==> config.mk <==
export PLATFORM = asap7
export DESIGN_NAME = parity_rx
export DESIGN_NICKNAME = d
export VERILOG_FILES = /design/src/rtl/parity_pkg.sv /design/src/rtl/parity_acc.sv /design/src/rtl/parity_rx.sv
export SDC_FILE = /design/constraint.sdc
export NUM_CORES = 1
export LEC_CHECK = 0
export ABC_AREA = 1
export BUFFER_PORTS_ARGS = -buffer_cell BUFx3_ASAP7_75t_R
export CORE_ASPECT_RATIO = 2
export CORE_MARGIN = 1
export CORE_UTILIZATION = 50
export CORNER = TC
export DETAILED_ROUTE_END_ITERATION = 8
export HOLD_SLACK_MARGIN = 3.0
export PLACE_DENSITY = 0.73
export SLEW_MARGIN = 20
export SYNTH_ARGS = -nofsm -noshare
export SYNTH_HDL_FRONTEND = slang
export SYNTH_SLANG_ARGS = --single-unit
==> constraint.sdc <==
# times in ps, capacitances in fF
create_clock -name clk -period 275 [get_ports clk]
set_input_delay 13.75 -clock clk [delete_from_list [all_inputs] [get_ports clk]]
set_output_delay 13.75 -clock clk [all_outputs]
set_load 1 [all_outputs]
==> src/rtl/parity_pkg.sv <==
// Shared definitions for the XOR-parity serial link (receiver today, transmitter later).
// ODD_PARITY_EN selects odd parity; the default build checks even parity.
package parity_pkg;

    typedef enum logic [2:0] {
        ST_IDLE   = 3'd0,
        ST_START  = 3'd1,
        ST_DATA   = 3'd2,
        ST_PARITY = 3'd3,
        ST_STOP   = 3'd4,
        ST_BREAK  = 3'd5
    } rx_state_t;

    localparam logic START_BIT = 1'b0;
    localparam logic STOP_BIT  = 1'b1;

    // acc is the XOR of all data bits; p is the received parity bit.
    function automatic logic parity_err_of(input logic acc, input logic p);
`ifdef ODD_PARITY_EN
        return ~(acc ^ p);
`else
        return acc ^ p;
`endif
    endfunction

endpackage

==> src/rtl/parity_acc.sv <==
// Running-XOR flop: cleared at the start of a frame, folds in each sampled data bit.
module parity_acc (
    input  logic clk,
    input  logic rst,
    input  logic clr,
    input  logic en,
    input  logic bit_in,
    output logic acc
);

    always_ff @(posedge clk or posedge rst) begin
        if (rst) begin
            acc <= 1'b0;
        end else if (clr) begin
            acc <= 1'b0;
        end else if (en) begin
            acc <= acc ^ bit_in;
        end
    end

endmodule

==> src/rtl/parity_rx.sv <==
// Serial parity receiver: start, DATA_W data bits LSB first, parity, stop; idle line high.
// Parity sense comes from parity_pkg (ODD_PARITY_EN selects odd parity).
module parity_rx
    import parity_pkg::*;
#(
    parameter int DATA_W       = 8,
    parameter int CLKS_PER_BIT = 4
) (
    input  logic              clk,
    input  logic              rst,
    input  logic              rx_in,
    output logic [DATA_W-1:0] rx_data,
    output logic              rx_valid,
    output logic              parity_err,
    output logic              frame_err,
    output logic              busy
);

    localparam int TICK_W = $clog2(CLKS_PER_BIT);
    localparam int BIT_W  = $clog2(DATA_W + 1);
    localparam logic [TICK_W-1:0] HALF_TICK = TICK_W'(CLKS_PER_BIT / 2 - 1);
    localparam logic [TICK_W-1:0] LAST_TICK = TICK_W'(CLKS_PER_BIT - 1);
    localparam logic [BIT_W-1:0]  LAST_BIT  = BIT_W'(DATA_W - 1);

    rx_state_t          state;
    rx_state_t          state_next;
    logic               rx_meta;
    logic               rx_s;
    logic [TICK_W-1:0]  tick;
    logic [BIT_W-1:0]   bit_cnt;
    logic [DATA_W-1:0]  shift;
    logic               p_bit;
    logic               acc;
    logic               sample_pt;
    logic               acc_clr;
    logic               acc_en;
    logic               stop_take;

    // Two-flop synchronizer; resets to the idle (high) line level.
    always_ff @(posedge clk or posedge rst) begin
        if (rst) begin
            rx_meta <= 1'b1;
            rx_s    <= 1'b1;
        end else begin
            rx_meta <= rx_in;
            rx_s    <= rx_meta;
        end
    end

    always_ff @(posedge clk or posedge rst) begin
        if (rst) begin
            state <= ST_IDLE;
        end else begin
            state <= state_next;
        end
    end

    always_comb begin
        state_next = state;
        case (state)
            ST_IDLE:   if (rx_s == START_BIT) state_next = ST_START;
            ST_START:  if (sample_pt) state_next = (rx_s == START_BIT) ? ST_DATA : ST_IDLE;
            ST_DATA:   if (sample_pt && bit_cnt == LAST_BIT) state_next = ST_PARITY;
            ST_PARITY: if (sample_pt) state_next = ST_STOP;
            ST_STOP:   if (sample_pt) state_next = (rx_s == STOP_BIT) ? ST_IDLE : ST_BREAK;
            ST_BREAK:  if (rx_s == STOP_BIT) state_next = ST_IDLE;
            default:   state_next = ST_IDLE;
        endcase
    end

    // The start bit is checked half a bit in; every later bit one full bit after that.
    always_comb begin
        sample_pt = (state == ST_START) ? (tick == HALF_TICK) : (tick == LAST_TICK);
        busy      = (state != ST_IDLE);
        acc_clr   = (state == ST_START);
        acc_en    = (state == ST_DATA) && sample_pt;
        stop_take = (state == ST_STOP) && sample_pt;
    end

    always_ff @(posedge clk or posedge rst) begin
        if (rst) begin
            tick    <= '0;
            bit_cnt <= '0;
            shift   <= '0;
            p_bit   <= 1'b0;
        end else begin
            if (state == ST_IDLE || state == ST_BREAK || sample_pt) begin
                tick <= '0;
            end else begin
                tick <= tick + 1'b1;
            end

            if (state == ST_IDLE) begin
                bit_cnt <= '0;
            end else if (acc_en) begin
                bit_cnt <= bit_cnt + 1'b1;
                for (int i = 0; i < DATA_W; i++) begin
                    if (bit_cnt == BIT_W'(i)) shift[i] <= rx_s;
                end
            end

            if (state == ST_PARITY && sample_pt) begin
                p_bit <= rx_s;
            end
        end
    end

    parity_acc u_acc (
        .clk    (clk),
        .rst    (rst),
        .clr    (acc_clr),
        .en     (acc_en),
        .bit_in (rx_s),
        .acc    (acc)
    );

    // Result registers: flags only live for the single rx_valid cycle, data holds.
    always_ff @(posedge clk or posedge rst) begin
        if (rst) begin
            rx_valid   <= 1'b0;
            rx_data    <= '0;
            parity_err <= 1'b0;
            frame_err  <= 1'b0;
        end else begin
            rx_valid <= stop_take;
            if (stop_take) begin
                rx_data    <= shift;
                parity_err <= parity_err_of(acc, p_bit);
                frame_err  <= (rx_s != STOP_BIT);
            end else begin
                parity_err <= 1'b0;
                frame_err  <= 1'b0;
            end
        end
    end

endmodule

; ---- Word-level counts from Yosys, hierarchy flattened
; Index checks and enable logic that the tools add are counted.
[op_classes]
eq_ne = 20
n_bitwise = 4
n_addsub = 2
n_reduce_logical = 20
n_mux = 17
[op_table]
columns = operator, n
row1 = $reduce_and 3->1, 8
row2 = $mux 3, 7
row3 = $pmux 3 s6, 1
row4 = $eq 4x3->1 const B, 4
row5 = $ne 2x2->1 const B, 6
row6 = $eq 4x2->1 const B, 2
row7 = $mux 4, 2
row8 = $eq 3x2->1 const B, 2
row9 = $eq 3x3->1 const B, 2
row10 = $reduce_and 6->1, 1
row11 = $mux 1, 5
row12 = $add 4x1->4 const B, 1
row13 = $eq 4x1->1 const B, 1
row14 = $logic_and 1x1->1, 4
row15 = $logic_not 4->1, 1
row16 = $mux 2, 2
row17 = $reduce_bool 2->1, 2
row18 = $eq 3x1->1 const B, 1
row19 = $logic_not 3->1, 1
row20 = $reduce_bool 3->1, 1
row21 = $add 2x1->2 const B, 1
row22 = $eq 2x1->1 const B, 1
row23 = $eq 2x2->1 const B, 1
row24 = $logic_or 1x1->1, 2
row25 = 2 further kinds, 4
[word_totals]
in_bits = 3
ff_bits = 32
output_inout_bits = 12
wordCells = 82

; ---- Longest topological paths before layout
[depth]
depth_word = 5
mapped_depth = 9
depth_no_buf = 8

; ---- Cells and area by module
; From an unflattened synthesis, not the netlist that was laid out.
[unflattened]
cells_unflattened = 195
area_unflattened_um2 = 27.352
[by_module_without_submodules]
columns = mod, area_per_inst_um2, n_inst, cells_each, seq_area_each_um2
row1 = parity_rx, 26.244, 1, 186, 11.751
row2 = parity_acc, 1.108, 1, 9, 0.379

; ---- Worst setup path after synthesis
; No wires, ideal clock.
[synth_path]
kind = reg2reg
start = register state[0]
end = register rx_data[7]
period_less_slack_ps = 272.0
path_buffers = 1
slack_ps = 3.0
setup_time_ps = 18.8
t_arrival_ps = 253.2
path_stages_with_launch = 10
t_required_ps = 256.2
cell_sequence = DFFASRHQNx1 -> INVx3 -> NAND3x2 -> INVx2 -> NAND2x1 -> NAND2x2 -> NOR2x2 -> BUFx6f -> NAND2x2 -> OA21x2
[synth_via]
elab_chain_cells = 3
word_cells_on_any_way = 4
cone_classes = eq/ne: 2 / mux: 1 / reduce/logical: 1
[synth_rtl]
columns = item, line
row1 = "start, declared", parity_rx.sv:25  ; rx_state_t state;
row2 = "start signal, assigned", parity_rx.sv:54  ; state <= state_next;
row3 = $eq 3x1->1, parity_rx.sv:73  ; sample_pt = (state == ST_START) ? (tick == HALF_TICK) : (tick == LAST_TICK);
row4 = $mux 1, parity_rx.sv:73
row5 = $logic_and 1x1->1 (*), parity_rx.sv:77  ; stop_take = (state == ST_STOP) && sample_pt;
row6 = net stop_take, parity_rx.sv:37  ; logic stop_take;
row7 = "end signal, assigned", parity_rx.sv:127  ; rx_data <= shift;
row8 = "end, declared", parity_rx.sv:12  ; output logic [DATA_W-1:0] rx_data,
; The timed path passes the listed nets; every way through them passes the cells marked *.
; A chain may end at the register's enable or synchronous reset.

; ---- Worst setup path after layout
[layout_path]
start = register state[1]
end = register state[1]
[layout_via]
elab_chain_cells = 5
word_cells_on_any_way = 16
cone_classes = eq/ne: 11 / mux: 2 / reduce/logical: 3
[layout_rtl]
columns = item, line
row1 = $eq 3x1->1, "parity_rx.sv:60, parity_rx.sv:73"
row2 = $mux 1, parity_rx.sv:73
row3 = $logic_and 1x1->1, parity_rx.sv:63  ; ST_DATA: if (sample_pt && bit_cnt == LAST_BIT) state_next = ST_PARITY;
row4 = $ne 2x2->1 (no line), -
row5 = $reduce_and 6->1 (no line), -
; Parallel ways exist; a longest one is shown, timed or not.

==> results.cfg <==
[synth]
async_reset_ff_frac = 1.00
ys_types = 27
synth_area_per_cell_um2 = 0.138
synth-seq-cells = 32
synth_flop_cell = DFFASRHQNx1
yosys_warnings = 1
syn_inst = 192
ys_seq_area_frac = 0.457
netlist_area_um2 = 26.5

[clock_tree]
cts_tree = done
cts_buffer_depth = 2
clock_latency_ps = 50
h-tree-depth = 2
clock_sinks = 32
cts-root-buf = BUFx2
path_clk_slew_ps = 26
ctsResizeCount = 0
cts_buffers = 5

[floorplanning]
start_util = 0.523
die_area_um2 = 88.0
ios = 15
num_rows = 37
core_area_um2 = 50.7
die_y_um = 12.3
die_w_um = 7.15

[power_and_ir_drop]
fin_total_pwr_mw = 0.492
ir_worst_vdd_v = 0.00528
power_density_nw_per_um2 = 15000
p_leak_nw = 21.7

[worst_setup_path]
r2r_slack_ps = 10
crit_required_ps = 311
slowest_delay_ps = 71
start_kind = flip-flop
crit_chain = BUFx3, NAND3x2, INVx2, NAND2x1, NAND2x2, AOI21x1, NOR2x1, AOI21x1
criticalPathCategory = reg2reg
worstPathArrival_ps = 300
cp_max_fo = 5
worst_setup_path_end_kind = flip-flop
cpMostUsedCell = AOI21x1
crit_path_top_delay_cell = DFFASRHQNx1

[routing]
m3_length_um = 265
wl_m4_um = 19
vias = 1718
detail_route.first_pass.iterations = 2
viasPerCell = 5.21
routed_wl_um = 439
m2_length_um = 135
wl_per_cell_um = 1.33
drc = 0
ant_nets = 0
drt_iter0_drc = 9

[sta]
worst_slack_ps = 10.3
fin_skew_ps = 3.97
tightest_slew_ps = 113
fin_crit_ps = 265
rsz0062_at_grt = no
final.period_utilization = 0.962
setup_violations = 0
hold_viol_final = 0
fin_tns_setup_ps = 0
relSlewSlack = 0.647
hold_ws_ps = 10.5
clock.fmax_ghz = 3.78
drv_slew = 0

[cells_and_area]
seq_area_um2 = 12.1
utilization = 0.645
fin_nets = 261
antennaDiodeCount = 0
fillers = 301
drive_above_1_share = 0.230
fin_area_um2 = 32.7
multi_input_area_um2 = 12.2
final_cells = 330
syn_to_final_growth_pct = 23.2

[place]
port_buffers = 14
dp_hpwl_um = 347
gp_routability_congestion = 0.488
dp_cells = 317
dp_slack_ps = 5.44
placed_area_um2 = 31.7

[global_route]
grt_pass1_wl_um = 735
grt_pass1_vias = 1703
grt_remaining_overflow = 0
globalRouteTotalUtil = 0.0667
grt_max_degree = 22

[worst_hold_path]
hp-class = in2reg

[job]
maxCapViolCount = 0

[outcome]
outcome = complete, no violations
-- cells by family (layout without fill, tap and decap cells) --
group / count (synthesis) / count (layout) / synth area share
xor+xnor: 2 / 2 / 0.0121
other cells: 1 / 32 / 0.00165
simple gates: 74 / 76 / 0.285
flops: 32 / 32 / 0.457
compound gates: 39 / 39 / 0.157
buf+inv: 44 / 75 / 0.0868
-- final timing paths --
| path | cells after the start | from | endpoint |
|---|---|---|---|
| max | 8 | state[1]$_DFFE_PP0P_ | state[1]$_DFFE_PP0P_ |
| min | 4 | rx_in | rx_meta$_DFF_PP1_ |
| max reg2reg | 8 | state[1]$_DFFE_PP0P_ | state[1]$_DFFE_PP0P_ |
| min reg2reg | 1 | rx_meta$_DFF_PP1_ | rx_s$_DFF_PP1_ |
| max in group asynchronous | 5 | rst | rx_data[3]$_DFFE_PP0P_ |
| min in group asynchronous | 4 | rst | state[2]$_DFFE_PP0P_ |
-- cell usage after synthesis, drive strengths merged (2+ instances only) --
library cell | count | area share
AOI21 | 15 | 0.066
DFFASRHQN | 32 | 0.46
OR3 | 2 | 0.0066
AND2 | 9 | 0.030
AND3 | 5 | 0.016
OAI21 | 7 | 0.031
INV | 40 | 0.070
NAND2 | 9 | 0.034
BUF | 4 | 0.017
AO21 | 12 | 0.040
NOR2 | 37 | 0.12
OA21 | 3 | 0.012
NAND3 | 10 | 0.065
-- routing by layer --
layer | share of wire | GRT usage
M6 | 0 | 0
M3 | 0.60 | 0.156
M5 | 0.041 | 0.0340
M4 | 0.043 | 0.0178
M2 | 0.31 | 0.113
M7 | 0 | 0
-- flip-flops by register name (all words and copies together) (netlist names) --
signal / flops
shift: 8
rx_s: 1
p_bit: 1
rx_data: 8
u_acc.acc: 1
frame_err: 1
rx_valid: 1
rx_meta: 1
tick: 2
parity_err: 1
state: 3
bit_cnt: 4
-- power breakdown --
group	switching, mW	internal (mW)	leakage [nW]
sequential	0.0210	0.139	4.86
combinational	0.161	0.114	16.5
clock	0.0394	0.0186	0.341
total	0.221	0.271	21.7
-- what timing repair did --
action | CTS | global route
setup endpoints to repair | 1 | 8
setup buffers | 1 | 0
pin swaps | 0 | 1
hold buffers | 5 | 0
hold endpoints to repair | 12 | 0
gates cloned | 0 | 2
-- critical path, delay by kind of cell, from the launching register on --
kind                   cells  cell delay (ps)
AOI/OAI and AO/OA          2               49
and+or+nand+nor            4               81
buffers and inverters      2               46
DFF                        1               71
-- cell usage in the layout, fill, tap and decap left out, types with 7 or more instances in the layout --
cell / Yosys / final
NAND3x1: 9 / 9
INVx1: 35 / 35
TIEHIx1: 1 / 32
BUFx3: 1 / 25
BUFx2: 1 / 10
DFFASRHQNx1: 32 / 32
AO21x1: 12 / 12
AND2x2: 9 / 9
AOI21x1: 15 / 15
NAND2x1: 7 / 7
NOR2x1: 36 / 38
OAI21x1: 7 / 7
-- area by class of cell --
type                    instances  share of cell area
clock buffers                   5              0.0112
inverters                      40              0.0566
multi-input cells             117               0.374
flip-flops and latches         32               0.371
well taps                      74              0.0660
tie cells                      32              0.0428
repair buffers                 30              0.0781
No activity file was read; power rests on OpenSTA's default activity.
